--- src/rtl/exe_pipe_ctrl.sv ---
// exe_pipe_ctrl: execute-stage sequencing controller for the RV32 core.
// Keeps a shadow copy of the EX, MEM and WB instructions. From that state it
// drives the ALU forwarding selects, load-use stalls, branch flushes and the
// multi-cycle hold of EX while a mul/div completes.
module exe_pipe_ctrl #(
   parameter int REG_ADDR_W = 5,
   parameter int LONG_LAT   = 4,
   parameter int CNT_W      = 3
) (
   input  logic                  clk,
   input  logic                  rst,
   input  logic                  id_valid,
   input  logic [REG_ADDR_W-1:0] id_rs1,
   input  logic [REG_ADDR_W-1:0] id_rs2,
   input  logic                  id_rs1_used,
   input  logic                  id_rs2_used,
   input  logic [REG_ADDR_W-1:0] id_rd,
   input  logic                  id_reg_write,
   input  logic                  id_mem_read,
   input  logic                  id_long_op,
   input  logic                  ex_branch_taken,
   output logic                  stall_if,
   output logic                  stall_id,
   output logic                  bubble_ex,
   output logic                  flush_id,
   output logic [1:0]            fwd_a,
   output logic [1:0]            fwd_b,
   output logic                  busy
);

   // A long op must stall for at least one extra cycle, and the countdown
   // register has to be able to hold LONG_LAT-1.
   if (LONG_LAT < 2) begin : g_bad_long_lat
      $error("exe_pipe_ctrl: LONG_LAT must be at least 2");
   end
   if (LONG_LAT > (2 ** CNT_W)) begin : g_bad_cnt_w
      $error("exe_pipe_ctrl: CNT_W too narrow for LONG_LAT-1");
   end

   localparam logic [0:0] ST_RUN  = 1'b0;
   localparam logic [0:0] ST_LONG = 1'b1;

   typedef struct packed {
      logic                  valid;
      logic [REG_ADDR_W-1:0] rs1;
      logic [REG_ADDR_W-1:0] rs2;
      logic                  rs1_used;
      logic                  rs2_used;
      logic [REG_ADDR_W-1:0] rd;
      logic                  we;
      logic                  load;
      logic                  long_op;
      logic                  done;
   } ex_slot_t;

   ex_slot_t              ex_q;
   ex_slot_t              id_slot;
   logic                  mem_valid;
   logic [REG_ADDR_W-1:0] mem_rd;
   logic                  mem_we;
   logic                  wb_valid;
   logic [REG_ADDR_W-1:0] wb_rd;
   logic                  wb_we;
   logic [0:0]            state_q;
   logic [CNT_W-1:0]      cnt_q;
   logic                  started_q;

   logic                  in_run;
   logic                  long_start;
   logic                  luh;
   logic                  mem_writing;
   logic                  wb_writing;

   // Package the ID inputs the way they will sit in the EX slot.
   always_comb begin
      id_slot          = '0;
      id_slot.valid    = id_valid;
      id_slot.rs1      = id_rs1;
      id_slot.rs2      = id_rs2;
      id_slot.rs1_used = id_rs1_used;
      id_slot.rs2_used = id_rs2_used;
      id_slot.rd       = id_rd;
      id_slot.we       = id_reg_write;
      id_slot.load     = id_mem_read;
      id_slot.long_op  = id_long_op;
      id_slot.done     = 1'b0;
   end

   // Hazard detection; x0 is never a real producer.
   always_comb begin
      in_run      = (state_q == ST_RUN);
      mem_writing = mem_valid & mem_we & (mem_rd != '0);
      wb_writing  = wb_valid & wb_we & (wb_rd != '0);
      long_start  = in_run & ex_q.valid & ex_q.long_op & ~ex_q.done;
      luh         = in_run & ex_q.valid & ex_q.load & (ex_q.rd != '0) & id_valid &
                    ((id_rs1_used & (id_rs1 == ex_q.rd)) |
                     (id_rs2_used & (id_rs2 == ex_q.rd)));
   end

   // Operand forwarding; the younger MEM result wins over WB.
   always_comb begin
      fwd_a = 2'b00;
      fwd_b = 2'b00;
      if (ex_q.rs1_used && mem_writing && (mem_rd == ex_q.rs1)) begin
         fwd_a = 2'b01;
      end else if (ex_q.rs1_used && wb_writing && (wb_rd == ex_q.rs1)) begin
         fwd_a = 2'b10;
      end
      if (ex_q.rs2_used && mem_writing && (mem_rd == ex_q.rs2)) begin
         fwd_b = 2'b01;
      end else if (ex_q.rs2_used && wb_writing && (wb_rd == ex_q.rs2)) begin
         fwd_b = 2'b10;
      end
   end

   // Pipeline enables; everything stays quiet in the first cycle after reset.
   always_comb begin
      stall_id  = started_q & (long_start | ~in_run);
      flush_id  = started_q & in_run & ~long_start & ex_branch_taken;
      bubble_ex = started_q & in_run & ~long_start & (luh | ex_branch_taken);
      stall_if  = stall_id | (started_q & luh & ~flush_id);
      busy      = ~in_run;
   end

   // Long-op FSM: count down the remaining EX occupancy, then release.
   always_ff @(posedge clk or negedge rst) begin
      if (!rst) begin
         state_q   <= ST_RUN;
         cnt_q     <= '0;
         started_q <= 1'b0;
      end else begin
         started_q <= 1'b1;
         if (state_q == ST_RUN) begin
            if (long_start) begin
               state_q <= ST_LONG;
               cnt_q   <= CNT_W'(LONG_LAT - 2);
            end
         end else if (cnt_q == '0) begin
            state_q <= ST_RUN;
         end else begin
            cnt_q <= cnt_q - 1'b1;
         end
      end
   end

   // Shadow pipeline advance; a held EX slot sends a bubble into MEM.
   always_ff @(posedge clk or negedge rst) begin
      if (!rst) begin
         ex_q      <= '0;
         mem_valid <= 1'b0;
         mem_rd    <= '0;
         mem_we    <= 1'b0;
         wb_valid  <= 1'b0;
         wb_rd     <= '0;
         wb_we     <= 1'b0;
      end else begin
         wb_valid <= mem_valid;
         wb_rd    <= mem_rd;
         wb_we    <= mem_we;
         if (stall_id) begin
            if (!in_run && (cnt_q == '0)) begin
               ex_q.done <= 1'b1;
            end
            mem_valid <= 1'b0;
            mem_rd    <= '0;
            mem_we    <= 1'b0;
         end else begin
            ex_q      <= bubble_ex ? '0 : id_slot;
            mem_valid <= ex_q.valid;
            mem_rd    <= ex_q.rd;
            mem_we    <= ex_q.we;
         end
      end
   end

endmodule

--- config.mk ---
export PLATFORM = asap7
export DESIGN_NAME = exe_pipe_ctrl
export DESIGN_NICKNAME = d
export VERILOG_FILES = /design/src/rtl/exe_pipe_ctrl.sv
export SDC_FILE = /design/constraint.sdc
export NUM_CORES = 1
export LEC_CHECK = 0
export BUFFER_PORTS_ARGS = -buffer_cell BUFx2_ASAP7_75t_R
export CAP_MARGIN = 10
export CORE_ASPECT_RATIO = 0.5
export CORE_MARGIN = 0.75
export CORE_UTILIZATION = 40
export CORNER = TC
export CTS_CLUSTER_SIZE = 28
export DETAILED_ROUTE_END_ITERATION = 7
export PLACE_DENSITY = 0.65
export SLEW_MARGIN = 20
export SYNTH_ARGS = -nofsm -noshare
export SYNTH_HDL_FRONTEND = slang
export SYNTH_SLANG_ARGS = --single-unit
--- constraint.sdc ---
# times in ps, capacitances in fF
create_clock -name clk -period 350 [get_ports clk]
set_input_delay 70 -clock clk [delete_from_list [all_inputs] [get_ports clk]]
set_output_delay 70 -clock clk [all_outputs]
set_load 0.5 [all_outputs]
==> metrics.txt, run 1 <==
# TYPE chip_impl_metric gauge
chip_impl_metric{name="r2r_setup_slack",unit="ps"} 47
chip_impl_metric{name="syn_area",unit="um^2"} 34.18
chip_impl_metric{name="timing.max_cap.violations",unit=""} 0
chip_impl_metric{name="finalHoldViolCount",unit=""} 0
chip_impl_metric{name="placement_rows",unit=""} 23
chip_impl_info{name="cts_tree",value="done"} 1
chip_impl_info{name="hold_removal_path_class",value="primary input to asynchronous set/reset pin"} 1
chip_impl_metric{name="power_per_cell_area",unit="nW/um^2"} 13940
chip_impl_metric{name="area.growth.synth_to_final",unit="%"} 20.82
chip_impl_info{name="postSynth.topFlopCell",value="DFFASRHQNx1_ASAP7_75t_R"} 1
chip_impl_metric{name="die_height",unit="um"} 8.036
chip_impl_info{name="clk_root_buffer_cell",value="BUFx4_ASAP7_75t_R"} 1
chip_impl_metric{name="initial_utilization",unit=""} 0.4229
chip_impl_metric{name="worst_slew_pin_slew",unit="ps"} 187.7
chip_impl_metric{name="clock_sink_count",unit=""} 41
chip_impl_metric{name="cp_data_required_time",unit="ps"} 280
chip_impl_metric{name="grt.total_usage",unit=""} 0.07267
chip_impl_metric{name="timing.clock.skew",unit="ps"} 3.750
chip_impl_metric{name="placed_cells_incl_taps",unit=""} 339
chip_impl_metric{name="syn_area_per_cell",unit="um^2"} 0.1519
chip_impl_metric{name="timing.final.ws_setup",unit="ps"} -13.77
chip_impl_metric{name="post-route-min-period",unit="ps"} 363.8
chip_impl_metric{name="static-leakage-power",unit="nW"} 25.72
chip_impl_metric{name="globalplace.congestion",unit=""} 0.5439
chip_impl_metric{name="fraction_of_final_layout_cells_sized_beyond_drive_strength_1",unit=""} 0.4236
chip_impl_info{name="setup_repair_after_global_routing_missed_its_margin",value="true"} 1
chip_impl_metric{name="routed_via_density",unit=""} 6.517
chip_impl_info{name="startpoint_type",value="flip-flop"} 1
chip_impl_info{name="reg2reg_from",value="ex_q[21]$_DFFE_PN0N_"} 1
chip_impl_info{name="worstSetupPathType",value="flip-flop to output port"} 1
chip_impl_metric{name="postLayoutCellArea",unit="um^2"} 41.29
chip_impl_metric{name="placement_setup_slack",unit="ps"} 39.60
chip_impl_metric{name="global_route.overflow_total",unit=""} 0
chip_impl_metric{name="first_drt_pass_iteration_count",unit=""} 2
chip_impl_metric{name="dp_hpwl",unit="um"} 487.7
chip_impl_metric{name="detailedRoute.firstIterationViolations",unit=""} 45
chip_impl_info{name="setup.worst_path.end_class",value="output port"} 1
chip_impl_info{name="outcome",value="complete, but fails checks"} 1
chip_impl_metric{name="io_buffers",unit=""} 32
chip_impl_metric{name="finalNetCount",unit=""} 338
chip_impl_metric{name="timing.slew.headroom",unit=""} 0.4133
chip_impl_metric{name="worst_ir_drop_vdd",unit="mV"} 4.875
chip_impl_metric{name="die-width",unit="um"} 14.57
chip_impl_metric{name="cts-root-to-sink-buffers",unit=""} 2
chip_impl_metric{name="grt_start_max_net_pins",unit=""} 42
chip_impl_info{name="setup.worst_path.start",value="ex_q[5]$_DFFE_PN0N_"} 1
chip_impl_metric{name="die-area",unit="um^2"} 117.1
chip_impl_metric{name="placeableCoreArea",unit="um^2"} 80.82
chip_impl_info{name="failed_checks",value="setup timing"} 1
chip_impl_metric{name="dpl-instance-area",unit="um^2"} 39.23
chip_impl_metric{name="clk_pin_slew",unit="ps"} 23
chip_impl_metric{name="min_period_over_period",unit=""} 1.039
chip_impl_metric{name="top_level_ports",unit=""} 33
chip_impl_metric{name="final_setup_violations",unit=""} 5
chip_impl_metric{name="critPathArrivalTime",unit="ps"} 294
chip_impl_metric{name="drcViolationCount",unit=""} 0
chip_impl_metric{name="drtAntennaViolNets",unit=""} 0
chip_impl_metric{name="cts_buffers",unit=""} 5
chip_impl_metric{name="avgRoutedWirePerCell",unit="um"} 1.864
chip_impl_metric{name="wirelength",unit="um"} 671
chip_impl_metric{name="crit_path_max_fanout",unit=""} 5
chip_impl_metric{name="hold-worst-slack",unit="ps"} 39.11
chip_impl_metric{name="layout.filler_cells",unit=""} 425
chip_impl_metric{name="seq_area_frac_synth",unit=""} 0.4548
chip_impl_metric{name="maxClockFrequency",unit="GHz"} 2.749
chip_impl_metric{name="grt_first_pass_wirelength",unit="mm"} 1.074
chip_impl_metric{name="post_cts_hold_buffer_count",unit=""} 0
chip_impl_metric{name="synthDistinctLibCells",unit=""} 28
chip_impl_metric{name="postSynthCellCount",unit=""} 225
chip_impl_metric{name="synth_seq_cells",unit=""} 41
chip_impl_metric{name="stdcell_count",unit=""} 360
chip_impl_metric{name="clock_latency",unit="ps"} 56
chip_impl_metric{name="timing.final.max_slew_violations",unit=""} 0
chip_impl_metric{name="routed_via_count",unit=""} 2346
chip_impl_metric{name="cts.htree.levels",unit=""} 2
chip_impl_metric{name="synth_warnings",unit=""} 1
chip_impl_metric{name="grt_pass1_vias",unit=""} 2273
chip_impl_metric{name="antennaDiodeCount",unit=""} 0
chip_impl_metric{name="fraction_of_registers_with_async_set_or_reset_after_synthesis",unit=""} 1.000
-- critical path, cell delays in order, from the launching register on --
cell	delay [ps]
DFFASRHQNx1_ASAP7_75t_R	80
XOR2x2_ASAP7_75t_R	43
AND4x1_ASAP7_75t_R	31
AOI22x1_ASAP7_75t_R	17
OA21x2_ASAP7_75t_R	30
NOR3x1_ASAP7_75t_R	15
BUFx3_ASAP7_75t_R	21
-- path summary, 6_finish.rpt --
path	endpoint	cells past startpoint
worst max-delay path	bubble_ex	6
worst min-delay path	started_q$_DFF_PN0_	1
worst max register to register	ex_q[16]$_DFFE_PN0N_	5
worst min register to register	wb_we$_DFF_PN0_	1
max in group asynchronous	ex_q[12]$_DFFE_PN0N_	1
min in group clk	ex_q[5]$_DFFE_PN0N_	3
-- logic make-up after synthesis --
kind of cell / Yosys count / share of synthesized area
buffers and inverters: 46 / 0.07125
xor gates and xnor gates: 30 / 0.1408
DFF: 41 / 0.4548
AOI/OAI and AO/OA: 51 / 0.1779
other: 1 / 0.001280
and+or+nand+nor: 56 / 0.1540
-- cell usage after synthesis (2+ instances only) --
cell type / number / area [um^2]
XNOR2x2_ASAP7_75t_R: 10 / 1.604
AND4x1_ASAP7_75t_R: 5 / 0.5103
OR4x1_ASAP7_75t_R: 5 / 0.5103
AND5x1_ASAP7_75t_R: 4 / 0.4666
AND3x1_ASAP7_75t_R: 3 / 0.2624
BUFx2_ASAP7_75t_R: 6 / 0.4374
NAND2x1_ASAP7_75t_R: 2 / 0.1750
AO21x2_ASAP7_75t_R: 19 / 1.939
BUFx6f_ASAP7_75t_R: 2 / 0.2916
AO21x1_ASAP7_75t_R: 3 / 0.2624
AND2x2_ASAP7_75t_R: 24 / 2.100
OR3x1_ASAP7_75t_R: 2 / 0.1750
DFFASRHQNx1_ASAP7_75t_R: 41 / 15.54
XOR2x2_ASAP7_75t_R: 20 / 3.208
INVx1_ASAP7_75t_R: 37 / 1.618
AO22x1_ASAP7_75t_R: 21 / 2.756
NOR2x1_ASAP7_75t_R: 9 / 0.7873
OA21x2_ASAP7_75t_R: 2 / 0.2041
-- what timing repair did --
| item | 4_1_cts | 5_1_grt |
|---|---|---|
| endpoints found under the setup margin | 5 | 7 |
| pin swaps | 6 | 2 |
| hold endpoints to repair | 0 | 0 |
| setup buffers | 12 | 2 |
| resized for setup | 4 | 1 |
-- layer usage --
layer | routed length (um) | GRT usage | share of wire | up-vias
M7 | 0 | 0 | 0 | -
M6 | 0 | 0 | 0 | 0
M5 | 30 | 0.02592 | 0.045 | 0
M4 | 38 | 0.01837 | 0.057 | 29
M3 | 331 | 0.1441 | 0.49 | 103
M2 | 270 | 0.1675 | 0.40 | 1335
M1 | - | - | - | 879
-- placed cells by master (no fill, tap or decap), types with 2 or more instances in the layout --
cell type	n
TIEHIx1_ASAP7_75t_R	42
DFFASRHQNx1_ASAP7_75t_R	41
INVx1_ASAP7_75t_R	37
BUFx2_ASAP7_75t_R	28
AND2x2_ASAP7_75t_R	24
BUFx3_ASAP7_75t_R	22
AO22x1_ASAP7_75t_R	21
XOR2x2_ASAP7_75t_R	20
AO21x2_ASAP7_75t_R	19
XNOR2x2_ASAP7_75t_R	10
NOR2x1_ASAP7_75t_R	9
AND4x1_ASAP7_75t_R	5
OR4x1_ASAP7_75t_R	5
BUFx4_ASAP7_75t_R	5
AND5x1_ASAP7_75t_R	4
AND3x1_ASAP7_75t_R	3
AO21x1_ASAP7_75t_R	3
OA21x2_ASAP7_75t_R	2
OR3x1_ASAP7_75t_R	2
NAND2x1_ASAP7_75t_R	2
-- stage by stage --
| step | total power [mW] | TNS, ps | util |
|---|---|---|---|
| after floorplan | 0.4378 | 0 | - |
| after global placement | 0.4725 | 0 | 0.4855 |
| after detailed placement | 0.4777 | 0 | 0.4855 |
| after CTS | 0.5745 | -45.76 | 0.5086 |
| after global routing | 0.5999 | -90.77 | 0.5109 |
| final | 0.5754 | -41.42 | 0.5109 |
-- state kept, by name (all words and copies together) (netlist names) --
register	cells
mem_rd	5
mem_valid	1
wb_valid	1
mem_we	1
state_q	1
wb_we	1
wb_rd	5
ex_q	22
started_q	1
cnt_q	3
-- area by class of cell --
cell class,count,area [um^2],share of cell area
clock buffer,7,0.7582,0.01836
timing repair buffer,50,4.039,0.09781
multi-input combinational,137,16.15,0.3912
tap,46,1.341,0.03249
inverter,37,1.618,0.03919
tie,42,1.837,0.04449
sequential,41,15.54,0.3764
-- power breakdown --
group | leakage, nW | total (mW) | internal, mW | switching (mW)
combinational | 17.9 | 0.271 | 0.164 | 0.107
sequential | 6.96 | 0.225 | 0.179 | 0.0452
clock | 0.904 | 0.0798 | 0.0383 | 0.0415
Power figures use the tool's default switching activity.
==> run 2: changes to the inputs <==
--- a/config.mk
+++ b/config.mk
@@ -14,6 +14,7 @@
 export CTS_CLUSTER_SIZE = 28
 export DETAILED_ROUTE_END_ITERATION = 7
 export PLACE_DENSITY = 0.65
+export SETUP_SLACK_MARGIN = 20.0
 export SLEW_MARGIN = 20
 export SYNTH_ARGS = -nofsm -noshare
 export SYNTH_HDL_FRONTEND = slang
==> metrics.txt, run 2 (synthesis results as in run 1) <==
# TYPE chip_impl_metric gauge
chip_impl_metric{name="cp_data_required_time",unit="ps"} 280
chip_impl_metric{name="placeableCoreArea",unit="um^2"} 80.82
chip_impl_metric{name="die-area",unit="um^2"} 117.1
chip_impl_metric{name="grt_pass1_vias",unit=""} 2275
chip_impl_metric{name="min_period_over_period",unit=""} 1.039
chip_impl_metric{name="dp_hpwl",unit="um"} 487.7
chip_impl_metric{name="die_height",unit="um"} 8.036
chip_impl_metric{name="clock_latency",unit="ps"} 56
chip_impl_info{name="outcome",value="complete, but fails checks"} 1
chip_impl_metric{name="cts-root-to-sink-buffers",unit=""} 2
chip_impl_info{name="setup.worst_path.end_class",value="output port"} 1
chip_impl_metric{name="top_level_ports",unit=""} 33
chip_impl_metric{name="placement_rows",unit=""} 23
chip_impl_metric{name="critPathArrivalTime",unit="ps"} 294
chip_impl_metric{name="worst_slew_pin_slew",unit="ps"} 187.1
chip_impl_metric{name="worst_ir_drop_vdd",unit="mV"} 4.874
chip_impl_metric{name="power_per_cell_area",unit="nW/um^2"} 13930
chip_impl_metric{name="wirelength",unit="um"} 670
chip_impl_info{name="startpoint_type",value="flip-flop"} 1
chip_impl_info{name="hold_removal_path_class",value="primary input to asynchronous set/reset pin"} 1
chip_impl_info{name="most_used_cells_in_the_layout_excluding_fill_and_tap_cells",value="TIEHIx1_ASAP7_75t_R (42), DFFASRHQNx1_ASAP7_75t_R (41), INVx1_ASAP7_75t_R (37)"} 1
chip_impl_metric{name="timing.slew.headroom",unit=""} 0.4152
chip_impl_info{name="largestRegisters",value="ex_q x22, mem_rd x5, wb_rd x5"} 1
chip_impl_metric{name="area.growth.synth_to_final",unit="%"} 20.86
chip_impl_metric{name="routedLengthm2",unit="um"} 271
chip_impl_info{name="setup_repair_after_global_routing_missed_its_margin",value="true"} 1
chip_impl_metric{name="detailroute.wirelength.m3",unit="um"} 329
chip_impl_metric{name="antennaDiodeCount",unit=""} 0
chip_impl_metric{name="maxClockFrequency",unit="GHz"} 2.750
chip_impl_metric{name="die-width",unit="um"} 14.57
chip_impl_metric{name="fraction_of_final_layout_cells_sized_beyond_drive_strength_1",unit=""} 0.4236
chip_impl_metric{name="clock_sink_count",unit=""} 41
chip_impl_metric{name="timing.final.ws_setup",unit="ps"} -13.66
chip_impl_metric{name="grt.total_usage",unit=""} 0.07261
chip_impl_metric{name="m4RoutedLength",unit="um"} 37
chip_impl_metric{name="io_buffers",unit=""} 32
chip_impl_metric{name="clk_pin_slew",unit="ps"} 23
chip_impl_metric{name="routed_via_count",unit=""} 2340
chip_impl_metric{name="initial_utilization",unit=""} 0.4229
chip_impl_metric{name="first_drt_pass_iteration_count",unit=""} 2
chip_impl_metric{name="grt_first_pass_wirelength",unit="mm"} 1.072
chip_impl_metric{name="post-route-min-period",unit="ps"} 363.7
chip_impl_metric{name="hold-worst-slack",unit="ps"} 39.05
chip_impl_metric{name="globalplace.congestion",unit=""} 0.5439
chip_impl_metric{name="avgRoutedWirePerCell",unit="um"} 1.861
chip_impl_metric{name="static-leakage-power",unit="nW"} 25.79
chip_impl_metric{name="finalHoldViolCount",unit=""} 0
chip_impl_metric{name="timing.max_cap.violations",unit=""} 0
chip_impl_metric{name="drcViolationCount",unit=""} 0
chip_impl_info{name="largest_register",value="ex_q"} 1
chip_impl_metric{name="final_setup_violations",unit=""} 5
chip_impl_metric{name="stdcell_count",unit=""} 360
chip_impl_metric{name="post_cts_hold_buffer_count",unit=""} 0
chip_impl_metric{name="largest_reg_flops",unit=""} 22
chip_impl_metric{name="routed_via_density",unit=""} 6.500
chip_impl_metric{name="totalPowerFinal",unit="mW"} 0.5752
chip_impl_metric{name="timing.clock.skew",unit="ps"} 3.759
chip_impl_info{name="failed_checks",value="setup timing"} 1
chip_impl_metric{name="global_route.overflow_total",unit=""} 0
chip_impl_metric{name="cts_buffers",unit=""} 5
chip_impl_metric{name="finalNetCount",unit=""} 338
chip_impl_metric{name="placed_cells_incl_taps",unit=""} 339
chip_impl_info{name="clk_root_buffer_cell",value="BUFx4_ASAP7_75t_R"} 1
chip_impl_metric{name="cts.htree.levels",unit=""} 2
chip_impl_info{name="mostFrequentLayoutCell",value="TIEHIx1_ASAP7_75t_R"} 1
chip_impl_metric{name="drtAntennaViolNets",unit=""} 0
chip_impl_info{name="worstSetupPathType",value="flip-flop to output port"} 1
chip_impl_metric{name="timing.final.max_slew_violations",unit=""} 0
chip_impl_metric{name="crit_path_max_fanout",unit=""} 5
chip_impl_metric{name="detailedRoute.firstIterationViolations",unit=""} 40
chip_impl_info{name="cts_tree",value="done"} 1
chip_impl_metric{name="grt_start_max_net_pins",unit=""} 42
==> run 2: metal layers <==
metal / share of wire / vias up / global-route usage
M1: - / 879 / -
M2: 0.40 / 1322 / 0.1671
M3: 0.49 / 107 / 0.1441
M4: 0.055 / 32 / 0.01837
M5: 0.046 / 0 / 0.02592
M6: 0 / 0 / 0
M7: 0 / - / 0
==> run 2: where the power goes <==
group / total (mW) / internal [mW] / switching, mW
clock network: 0.0797 / 0.0383 / 0.0414
logic: 0.271 / 0.164 / 0.107
registers: 0.225 / 0.179 / 0.0452
==> run 2: path summary, 6_finish.rpt <==
path	startpoint	end	slack, ps	depth (start not counted)
setup / recovery	ex_q[5]$_DFFE_PN0N_	stall_if	-14	6
max in group asynchronous	rst	ex_q[12]$_DFFE_PN0N_	265	1
min in group clk	id_rd[1]	ex_q[5]$_DFFE_PN0N_	53	3
hold / removal	rst	started_q$_DFF_PN0_	39	1
hold reg to reg	mem_we$_DFF_PN0_	wb_we$_DFF_PN0_	54	1
setup reg to reg	ex_q[21]$_DFFE_PN0N_	ex_q[16]$_DFFE_PN0N_	47	5
==> run 2: area by class of cell <==
type | instances | area, um^2
tap | 46 | 1.341
multi-input combinational | 137 | 16.15
clock buffer | 7 | 0.7582
tie | 42 | 1.837
timing repair buffer | 50 | 4.053
inverter | 37 | 1.618
fill | 424 | 39.51
sequential | 41 | 15.54
==> run 2: worst max-delay path, cell delays in order (launching register included) <==
cell                     delay [ps]
DFFASRHQNx1_ASAP7_75t_R          80
XOR2x2_ASAP7_75t_R               43
AND4x1_ASAP7_75t_R               31
AOI22x1_ASAP7_75t_R              17
OR3x1_ASAP7_75t_R                34
AOI21x1_ASAP7_75t_R              13
BUFx3_ASAP7_75t_R                20
==> run 2: repair_timing <==
item / 4_1_cts / 5_1_grt
pin swaps: 6 / 2
setup buffers: 12 / 2
gates resized for setup: 6 / 0
cloned: 0 / 0
endpoints found under the setup margin: 7 / 7
==> run 2: per-stage QoR <==
step,worst slack [ps],setup TNS [ps],area (um^2),utilization
after floorplan,54.72,0,35.97,-
after global placement,41.08,0,39.23,0.4855
after detailed placement,39.60,0,39.23,0.4855
after CTS,-16.18,-45.76,41.13,0.5089
after global routing,-23.93,-89.74,41.31,0.5111
final,-13.66,-41.33,41.31,0.5111
